[src/rtl/shift_pkg.sv]
// Shared types and widths for the sequential 1-bit-per-cycle left shifter.
package shift_pkg;

    localparam int DATA_W  = 8;
    localparam int SHAMT_W = 3;

    typedef enum logic [1:0] {
        IDLE,
        SHIFT,
        DONE
    } shl_state_t;

endpackage

[src/rtl/shl_step.sv]
// One combinational left-shift step plus detection of a sign change caused by that step.
module shl_step
    import shift_pkg::*;
(
    input  logic [DATA_W-1:0] work_i,
    output logic [DATA_W-1:0] shifted_o,
    output logic              sign_chg_o
);

    assign shifted_o  = {work_i[DATA_W-2:0], 1'b0};
    // The sign bit changes on this step exactly when the top two bits differ beforehand.
    assign sign_chg_o = work_i[DATA_W-1] ^ work_i[DATA_W-2];

endmodule

[src/rtl/shift_left_seq_8.sv]
// Sequential logical left shift of an 8-bit operand by b[2:0], one bit per clock.
// Define SHL_OVF_DETECT_EN to enable the sticky signed-overflow flag on ovf.
module shift_left_seq_8
    import shift_pkg::*;
(
    input  logic              clk,
    input  logic              rst_n,
    input  logic              start,
    input  logic [DATA_W-1:0] a,
    input  logic [DATA_W-1:0] b,
    output logic [DATA_W-1:0] s,
    output logic              busy,
    output logic              done,
    output logic              ovf
);

    shl_state_t         state_q, state_d;
    logic [DATA_W-1:0]  work_q, work_d;
    logic [SHAMT_W-1:0] cnt_q, cnt_d;
    logic [DATA_W-1:0]  s_q, s_d;
    logic [DATA_W-1:0]  step_out;
    logic               sign_chg;
    logic [SHAMT_W-1:0] shamt;

    assign shamt = b[SHAMT_W-1:0];

    shl_step u_step (
        .work_i     (work_q),
        .shifted_o  (step_out),
        .sign_chg_o (sign_chg)
    );

    // Only the low bits of b carry a shift amount.
    logic [DATA_W-SHAMT_W-1:0] unused_b_hi;
    assign unused_b_hi = b[DATA_W-1:SHAMT_W];

`ifdef SHL_OVF_DETECT_EN
    logic flag_q, flag_d;
    logic ovf_q, ovf_d;
`else
    logic unused_sign_chg;
    assign unused_sign_chg = sign_chg;
`endif

    // NOTE: every variable gets a default before the case so no latch is inferred.
    always_comb begin
        state_d = state_q;
        work_d  = work_q;
        cnt_d   = cnt_q;
        s_d     = s_q;
`ifdef SHL_OVF_DETECT_EN
        flag_d  = flag_q;
        ovf_d   = ovf_q;
`endif
        case (state_q)
            IDLE: begin
                if (start) begin
                    work_d = a;
                    cnt_d  = shamt;
`ifdef SHL_OVF_DETECT_EN
                    flag_d = 1'b0;
`endif
                    if (shamt == '0) begin
                        // Zero shift goes straight to DONE, so the result is the operand itself.
                        state_d = DONE;
                        s_d     = a;
`ifdef SHL_OVF_DETECT_EN
                        ovf_d   = 1'b0;
`endif
                    end else begin
                        state_d = SHIFT;
                    end
                end
            end
            SHIFT: begin
                work_d = step_out;
                cnt_d  = cnt_q - 3'd1;
`ifdef SHL_OVF_DETECT_EN
                flag_d = flag_q | sign_chg;
`endif
                if (cnt_q == 3'd1) begin
                    state_d = DONE;
                    s_d     = step_out;
`ifdef SHL_OVF_DETECT_EN
                    ovf_d   = flag_q | sign_chg;
`endif
                end
            end
            DONE: begin
                state_d = IDLE;
            end
            default: begin
                state_d = IDLE;
            end
        endcase
    end

    // NOTE: sequential state uses non-blocking assignments so all registers update together.
    always_ff @(posedge clk) begin
        if (!rst_n) begin
            state_q <= IDLE;
            work_q  <= '0;
            cnt_q   <= '0;
            s_q     <= '0;
`ifdef SHL_OVF_DETECT_EN
            flag_q  <= 1'b0;
            ovf_q   <= 1'b0;
`endif
        end else begin
            state_q <= state_d;
            work_q  <= work_d;
            cnt_q   <= cnt_d;
            s_q     <= s_d;
`ifdef SHL_OVF_DETECT_EN
            flag_q  <= flag_d;
            ovf_q   <= ovf_d;
`endif
        end
    end

    assign s    = s_q;
    assign busy = (state_q != IDLE);
    assign done = (state_q == DONE);
`ifdef SHL_OVF_DETECT_EN
    assign ovf  = ovf_q;
`else
    assign ovf  = 1'b0;
`endif

endmodule

[config.mk]
export PLATFORM = asap7
export DESIGN_NAME = shift_left_seq_8
export DESIGN_NICKNAME = d
export VERILOG_FILES = /design/src/rtl/shift_pkg.sv /design/src/rtl/shl_step.sv /design/src/rtl/shift_left_seq_8.sv
export SDC_FILE = /design/constraint.sdc
export NUM_CORES = 1
export LEC_CHECK = 0
export BUFFER_PORTS_ARGS = -buffer_cell BUFx2_ASAP7_75t_R
export CAP_MARGIN = 20
export CORE_MARGIN = 0.5
export CORE_UTILIZATION = 35
export CORNER = BC
export CTS_BUF_LIST = BUFx4_ASAP7_75t_R
export DETAILED_ROUTE_END_ITERATION = 8
export SLEW_MARGIN = 5
export SYNTH_ARGS = -nofsm -noshare
export SYNTH_HDL_FRONTEND = slang
export SYNTH_SLANG_ARGS = --single-unit
[constraint.sdc]
# times in ps, capacitances in fF
create_clock -name clk -period 210 [get_ports clk]
set_input_delay 10.5 -clock clk [delete_from_list [all_inputs] [get_ports clk]]
set_output_delay 10.5 -clock clk [all_outputs]
set_load 0.5 [all_outputs]
==> results.yml, run 1 <==
cells_and_area:
  syn2layout_area_growth_pct: 19.6
  layout-drive-gt1-share: 0.373
  stdcell_count: 198
  final_core_util: 0.431
  multiInputGateArea_um2: 7.61
  nNetsFinal: 170
  regArea_um2: 5.83
  fillers: 232
  antenna_cells: 0
power_and_ir_drop:
  swShare: 0.292
  clkPwrFrac: 0.246
  p_leak_nw: 11.4
  power_density_nw_per_um2: 19300
  p_int_w: 0.000250
  power.switching_w: 0.000103
  ir_worst_vdd_v: 0.00509
  p_comb_frac: 0.257
  pwr-share-seq: 0.497
cts:
  clk_latency_ps: 39
  clk_pin_slew_ps: 18
  cts_buffers: 3
  htree_levels: 1
  cts_tree: "done"
  cts_buffer_depth: 2
  cts.sinks: 20
  cts-root-buf: "BUFx4"
  cts_setup_buffers: 0
  cts_hold_buffers: 2
  cts_resized: 0
sta:
  max_freq_ghz: 5.45
  worstMarginPinSlew_ps: 60.1
  relSlewSlack: 0.812
  fin_crit_sh: 0.873
  finalSetupTns_ps: 0
  worst_hold_slack_ps: 0.627
  hold_viol: 0
  post-route-min-period_ps: 183
  slew_viol_final: 0
  setup_viol: 0
  finalClockSkew_ps: 1.85
  rsz0062_at_grt: "no"
min_path:
  hold_end: "cnt_q[1]"
  min_path_type: "in -> reg"
  holdCritStartpoint: "rst_n"
  whs_path_depth: 2
detailed_routing:
  avgViaCountPerCell: 5.72
  dr.first_iter.drc_count: 25
  wirelength_um: 271
  dr.pass1.iters: 2
  route.detailed.drc: 0
  dr_total_vias: 1132
  ant_nets: 0
  wire_per_inst_um: 1.37
synthesis:
  yosys.area.top_type_share: 0.382
  syn_area_um2: 15.3
  ys_types: 22
  syn_inst: 127
  ys_warn_count: 1
  syn_area_per_cell_um2: 0.120
  synth_top_cell_by_area: "DFFHQNx1"
  ys_seq_area_frac: 0.382
  synthTopCellsByArea: "DFFHQNx1 (38%), OA211x2 (11%), AO21x1 (7.4%), AND3x1 (6.9%), INVx1 (6.0%)"
  ys_seq_elements: 20
  syn_nets: 146
die:
  die_w_um: 7.61
  start_util: 0.361
  std_cell_rows: 24
  dieArea_um2: 57.9
  ioPinCount: 30
  coreArea_um2: 42.3
  die_h_um: 7.61
critical_path:
  worst_r2r_endpoint: "work_q[3]"
  worstSetupEndpointType: "flop"
  arrival_ps: 216
  r2r_start: "state_q[1]"
  crit_fanout: 9
  worstRegToRegCells: 5
  r2r_slack_ps: 27
  worstPathRequired_ps: 243
  startpoint_type: "flop"
  crit_type: "reg -> reg"
global_routing:
  grt_pass1_wl_um: 465
  grt_pass1_vias: 1130
  grt_max_degree: 23
  grt_usage: 0.0634
  grt_overflow: 0
flow_run:
  maxCapViolCount: 0
placement:
  finalWeightedCongestion: 0.489
  place_hpwl_um: 202
  dp.cells: 192
  portBuffers: 23
outcome:
  status: "complete, no violations"
==> synthesized netlist by cell type <==
cell type,instances
OAI21x1,2
NAND2x1,7
BUFx6f,2
AND2x4,1
TIELOx1,1
OA21x2,3
NOR2x2,2
OR3x1,10
AND5x1,2
DFFHQNx1,20
OA211x2,14
NOR2x1,1
BUFx3,2
AND2x2,4
AND3x1,12
BUFx2,4
INVx1,21
AO21x1,13
AO32x1,2
BUFx4f,1
AND4x1,1
NOR3x1,2
==> worst max path at each step <==
| stage | from | endpoint | slack [ps] |
|---|---|---|---|
| floorplan | state_q[1] | work_q[3] | 54 |
| global placement | state_q[0] | work_q[6] | 25 |
| detailed placement | state_q[1] | work_q[3] | 24 |
| CTS | state_q[1] | work_q[3] | 28 |
| global route | state_q[1] | work_q[3] | 20 |
| finish | state_q[1] | work_q[3] | 27 |
==> cell families (layout without fill, tap and decap cells) <==
logic type             after synthesis  in the layout  share of synthesized area
AND/OR/NAND/NOR                     42             42                      0.266
AO/OA/AOI/OAI                       34             34                      0.232
buffers and inverters               30             53                      0.117
flip-flops                          20             20                      0.382
other                                1              1                    0.00286
==> cells in the final DEF, fill, tap and decap left out, types with 2 or more instances in the layout <==
cell type,netlist,final
INVx1,21,21
DFFHQNx1,20,20
NAND2x1,7,7
OR3x1,10,10
AND3x1,12,12
NOR2x2,2,2
AND5x1,2,2
OA21x2,3,3
OA211x2,14,14
AND2x2,4,4
BUFx3,2,3
AO32x1,2,2
AO21x1,13,13
NOR3x1,2,2
BUFx4,0,3
BUFx2,4,25
OAI21x1,2,2
==> area by class of cell <==
type                       count  share of cell area
inverter                      21              0.0503
timing repair buffer          28               0.114
clock buffer                   3              0.0168
clock inverter                 1             0.00399
multi-input combinational     76               0.417
sequential                    20               0.319
tie                            1             0.00239
tap                           48              0.0766
==> stage by stage <==
step | cell area, µm² | total power [W] | worst slack (ps)
finish | 18.3 | 0.000352 | 26.6
global route | 18.3 | 0.000364 | 19.5
CTS | 18.3 | 0.000354 | 27.5
detailed placement | 17.7 | 0.000271 | 23.8
global placement | 17.7 | 0.000270 | 25.0
floorplan | 15.3 | 0.000255 | 53.8
==> power by group through the flow <==
stage / sequential, W / combinational (W) / clock (W)
floorplan: 0.000177 / 0.0000778 / 0
global placement: 0.000180 / 0.0000893 / 0
detailed placement: 0.000180 / 0.0000901 / 0
CTS: 0.000175 / 0.0000913 / 0.0000871
global route: 0.000176 / 0.0000956 / 0.0000922
finish: 0.000175 / 0.0000906 / 0.0000866
==> per-layer routing <==
metal,share of wire,global-route usage,wire length (µm),vias to the layer above
M1,-,-,-,478
M2,0.42,0.141,114,586
M3,0.48,0.130,129,59
M4,0.077,0.0211,21,9
M5,0.022,0.0145,6,0
M6,0,0,0,0
M7,0,0,0,-
==> sequential cells by signal, indices dropped and copies added, names as in the netlist <==
register and cells:
s 8, cnt_q 3, work_q 7, state_q 2
==> critical path: stages, from the launching register on <==
cell,delay (ps)
DFFHQNx1,61
INVx1,21
AO21x1,36
BUFx3,27
NAND2x1,9
OA211x2,20
Power figures use the tool's default switching activity.
==> run 2: changes to the inputs <==
--- a/config.mk
+++ b/config.mk
@@ -12,6 +12,7 @@
 export CORNER = BC
 export CTS_BUF_LIST = BUFx4_ASAP7_75t_R
 export DETAILED_ROUTE_END_ITERATION = 8
+export PLACE_DENSITY = 0.55
 export SLEW_MARGIN = 5
 export SYNTH_ARGS = -nofsm -noshare
 export SYNTH_HDL_FRONTEND = slang
==> run 2 against run 1 <==
  * Combinational power is 0.4% lower
  * Critical path type unchanged
  * Largest cell class unchanged
  * Via count increased by 5.1%
  * Setup slack better by 4.1 ps
  * Flip-flop and latch count stayed put
  * Die area unchanged
  * Register-to-register slack improved by 4 ps
  * Cell count decreased by 0.51%
  * Count of clock-buffer cells in the layout stayed put
  * Routed wire length is 4.4% higher
  * Critical path depth shrank 1
==> results.yml, run 2 (synthesized netlist as in run 1, its figures left out) <==
sta:
  setup_viol: 0
  finalSetupTns_ps: 0
  worst_hold_slack_ps: 0.795
  relSlewSlack: 0.723
  finalClockSkew_ps: 1.56
  fin_crit_sh: 0.854
  hold_viol: 0
  worstMarginPinSlew_ps: 88.7
  rsz0062_at_grt: "no"
  post-route-min-period_ps: 179
  max_freq_ghz: 5.58
  slew_viol_final: 0
detailed_routing:
  ant_nets: 0
  dr_total_vias: 1190
  dr.first_iter.drc_count: 21
  wire_per_inst_um: 1.44
  dr.pass1.iters: 3
  routed-wl-m4_um: 18
  route.detailed.drc: 0
  wl_m2_um: 112
  wirelength_um: 283
  avgViaCountPerCell: 6.04
  wl_m3_um: 138
critical_path:
  worstPathRequired_ps: 244
  crit_type: "reg -> reg"
  arrival_ps: 213
  worstRegToRegCells: 4
  r2r_slack_ps: 31
  crit_slowest_cell: "DFFHQNx1"
  worst_r2r_endpoint: "work_q[0]"
  r2r_start: "state_q[1]"
  worstSetupEndpointType: "flop"
  crit_buf_inv: 1
  crit_chain: "INVx1 -> AO21x1 -> AO32x1 -> AND2x2"
  crit_fanout: 14
  critical-path-top-delay-family: "compound AO/OA/AOI/OAI gates"
  startpoint_type: "flop"
  slowest_delay_ps: 56
global_routing:
  grt_max_degree: 23
  grt_pass1_wl_um: 463
  grt_pass1_vias: 1144
  grt_overflow: 0
  grt_usage: 0.0635
cts:
  clk_latency_ps: 39
  cts-root-buf: "BUFx4"
  cts_tree: "done"
  cts_resized: 0
  cts.sinks: 20
  cts_buffers: 3
  clk_pin_slew_ps: 18
  htree_levels: 1
  cts_buffer_depth: 2
flow_run:
  maxCapViolCount: 0
cells_and_area:
  final_cell_area_um2: 18.2
  mostFrequentLayoutCell: "BUFx2"
  largest_register_ffs: 8
  fillers: 226
  final_cell_mix: "BUFx2 (25), INVx1 (21), DFFHQNx1 (20)"
  antenna_cells: 0
  layout-drive-gt1-share: 0.369
  nNetsFinal: 169
  syn2layout_area_growth_pct: 18.9
placement:
  portBuffers: 23
  finalWeightedCongestion: 0.479
  place_area_um2: 17.7
  place_hpwl_um: 200
power_and_ir_drop:
  power_density_nw_per_um2: 19200
  p_leak_nw: 11.3
  ir_worst_vdd_v: 0.00333
min_path:
  hold_end: "cnt_q[1]"
  min_path_type: "in -> reg"
  whs_path_depth: 2
  holdCritStartpoint: "rst_n"
die:
  dieArea_um2: 57.9
  std_cell_rows: 24
  ioPinCount: 30
  coreArea_um2: 42.3
  die_h_um: 7.61
  start_util: 0.361
  die_w_um: 7.61
outcome:
  status: "complete, no violations"
==> run 2: cell count changes in the layout (fill, tap and decap cells not counted) <==
cell,previous run,this run
BUFx3,3,2
INVx2,0,1
INVx3,1,0
==> run 2: stage by stage <==
step / worst slack [ps] / power [W] / cells / util
floorplan: 53.8 / 0.000255 / 127 / -
global placement: 25.7 / 0.000269 / 191 / 0.417
detailed placement: 25.8 / 0.000270 / 191 / 0.417
CTS: 30.0 / 0.000352 / 197 / 0.429
global route: 25.6 / 0.000360 / 197 / 0.429
finish: 30.7 / 0.000349 / 197 / 0.429
==> run 2: area by class of cell <==
type,count,area [µm²],area share
sequential,20,5.83,0.321
multi-input combinational,76,7.61,0.419
inverter,21,0.919,0.0506
timing repair buffer,27,2.00,0.110
tie,1,0.0437,0.00241
clock inverter,1,0.0583,0.00321
clock buffer,3,0.306,0.0169
tap,48,1.40,0.0770
==> run 2: worst max-delay path by stage <==
stage	from	end	slack, ps	cells past startpoint
floorplan	state_q[1]	work_q[3]	54	5
global placement	state_q[1]	work_q[0]	26	4
detailed placement	state_q[1]	work_q[0]	26	4
CTS	state_q[1]	work_q[0]	30	4
global route	state_q[1]	work_q[0]	26	4
finish	state_q[1]	work_q[0]	31	4
==> run 2: repair_timing <==
action                    4_1_cts  5_1_grt
hold endpoints to repair        3        0
setup buffers                   0        0
hold buffers                    2        0
==> run 2: metal layers <==
metal | GRT usage | vias to the layer above | share of wire
M2 | 0.139 | 633 | 0.40
M7 | 0 | - | 0
M5 | 0.0252 | 0 | 0.049
M4 | 0.0145 | 19 | 0.064
M6 | 0 | 0 | 0
M3 | 0.129 | 62 | 0.49
M1 | - | 476 | -
==> run 2: where the power goes <==
part,leakage (nW),switching (W),internal [W],total (W)
registers,3.24,0.0000122,0.000163,0.000175
clock network,0.261,0.0000479,0.0000360,0.0000840
logic,7.82,0.0000411,0.0000491,0.0000902
==> run 3: changes to the inputs <==
--- a/config.mk
+++ b/config.mk
@@ -12,8 +12,10 @@
 export CORNER = BC
 export CTS_BUF_LIST = BUFx4_ASAP7_75t_R
 export DETAILED_ROUTE_END_ITERATION = 8
-export PLACE_DENSITY = 0.55
+export PLACE_DENSITY = 0.54
 export SLEW_MARGIN = 5
 export SYNTH_ARGS = -nofsm -noshare
 export SYNTH_HDL_FRONTEND = slang
+export SYNTH_HIERARCHICAL = 1
+export SYNTH_MINIMUM_KEEP_SIZE = 0
 export SYNTH_SLANG_ARGS = --single-unit
==> run 3 against run 2 <==
  * Non-clock buffer count up 2
  * Core utilization down 0.40 points
  * Via count down 2.5%
  * Fmax up 0.28%
  * Critical endpoint is now work_q[5]
==> results.yml, run 3 <==
outcome:
  status: "complete, no violations"
critical_path:
  r2r_slack_ps: 31
  r2r_start: "state_q[1]"
  crit_fanout: 19
  arrival_ps: 211
  critPathLaunch: "state_q[1]"
  crit_buf_inv: 2
  crit_type: "reg -> reg"
  worstSetupEndpointType: "flop"
  crit_cells: 5
  crit_chain: "INVx1 -> AO21x1 -> BUFx3 -> NAND2x1 -> OA211x2"
  worstSetupEndpoint: "work_q[5]"
  crit_slowest_cell: "DFFHQNx1"
  critical-path-top-delay-family: "flip-flops"
  worst_r2r_endpoint: "work_q[5]"
  worstPathRequired_ps: 242
  startpoint_type: "flop"
  worstRegToRegCells: 5
  slowest_delay_ps: 67
sta:
  slew_viol_final: 0
  relSlewSlack: 0.770
  rsz0062_at_grt: "no"
  finalSetupTns_ps: 0
  finalClockSkew_ps: 1.74
  max_freq_ghz: 5.59
  hold_viol: 0
  fin_crit_sh: 0.852
  post-route-min-period_ps: 179
  worstMarginPinSlew_ps: 73.7
  setup_viol: 0
cts:
  clk_latency_ps: 38
  cts.sinks: 20
  cts_setup_buffers: 0
  htree_levels: 1
  clk_pin_slew_ps: 16
  cts_buffers: 3
  cts_tree: "done"
  cts-root-buf: "BUFx4"
  cts_buffer_depth: 2
global_routing:
  grt_pass1_wl_um: 471
  grt_usage: 0.0644
  grt_overflow: 0
  grt_pass1_vias: 1106
  grt_max_degree: 21
die:
  coreArea_um2: 43.4
  dieArea_um2: 60.1
  die_w_um: 7.75
  start_util: 0.368
  std_cell_rows: 24
  ioPinCount: 30
  die_h_um: 7.75
cells_and_area:
  largest_register_ffs: 8
  mostFrequentLayoutCell: "BUFx2"
  antenna_cells: 0
  fillers: 247
  final_cell_area_um2: 18.4
  nNetsFinal: 170
  final_core_util: 0.425
  layout-drive-gt1-share: 0.416
  final_cell_mix: "BUFx2 (26), DFFHQNx1 (20), INVx1 (19)"
  syn2layout_area_growth_pct: 15.6
  stdcell_count: 197
detailed_routing:
  wirelength_um: 277
  dr.pass1.iters: 2
  route.detailed.drc: 0
  dr_total_vias: 1160
  ant_nets: 0
  dr.first_iter.drc_count: 11
  avgViaCountPerCell: 5.89
  wire_per_inst_um: 1.41
placement:
  dp.cells: 191
  place_area_um2: 17.9
  place_hpwl_um: 205
  portBuffers: 23
  finalWeightedCongestion: 0.478
power_and_ir_drop:
  power_density_nw_per_um2: 18700
  p_leak_nw: 11.5
  ir_worst_vdd_v: 0.00282
  fin_total_pwr_w: 0.000346
synthesis:
  syn_inst: 134
  ys_warn_count: 33
  syn_area_per_cell_um2: 0.119
  syn_area_um2: 16.0
  syn_nets: 153
flow_run:
  maxCapViolCount: 0
min_path:
  min_path_type: "in -> reg"
run 3: changes by cell type in the layout (fill, tap and decap cells not counted), sizes merged, moves of 3 or more:
cell   before  now
AO21       13   10
NAND2       7   11
OA21        3    7
AND2        5    2
run 3: where the power goes:
group	switching (W)	leakage, nW	internal (W)
Sequential	0.0000115	3.24	0.000163
Clock	0.0000437	0.228	0.0000346
Combinational	0.0000433	8.04	0.0000494
run 3: worst min-delay path by stage:
stage                from        to  slack, ps  depth (start not counted)
floorplan           rst_n  cnt_q[2]         24                          1
global placement     b[0]  cnt_q[0]         40                          3
detailed placement   b[0]  cnt_q[0]         40                          3
CTS                 rst_n  cnt_q[1]          2                          2
global route         a[7]      s[7]          3                          3
finish              rst_n  cnt_q[1]          2                          2
run 3: final cells by class:
cell class / instances / area, µm² / share of cell area
Clock buffer: 3 / 0.306 / 0.0166
Inverter: 20 / 0.933 / 0.0506
Multi-Input combinational cell: 75 / 7.73 / 0.419
Sequential cell: 20 / 5.83 / 0.316
Tap cell: 48 / 1.40 / 0.0759
Tie cell: 2 / 0.0875 / 0.00474
Timing Repair Buffer: 29 / 2.16 / 0.117
run 3: per-stage QoR:
step	hold WS [ps]	setup WS [ps]
after detailed placement	40.5	30.3
after floorplan	24.4	59.7
after global routing	3.06	29.0
final	1.67	31.2
after global placement	40.0	32.0
after CTS	2.27	34.9
run 3: timing repair:
item	4_1_cts	5_1_grt
hold buffers	3	0
endpoints found under the setup margin	0	0
endpoints found under the hold margin	2	0
gates resized for setup	0	0
run 3: layer usage:
| metal | global-route usage | wire [µm] | vias up |
|---|---|---|---|
| M2 | 0.149 | 122 | 621 |
| M5 | 0.0292 | 12 | 0 |
| M4 | 0.0207 | 18 | 18 |
| M3 | 0.117 | 124 | 52 |
| M1 | - | - | 469 |
| M6 | 0 | 0 | 0 |
| M7 | 0 | 0 | - |
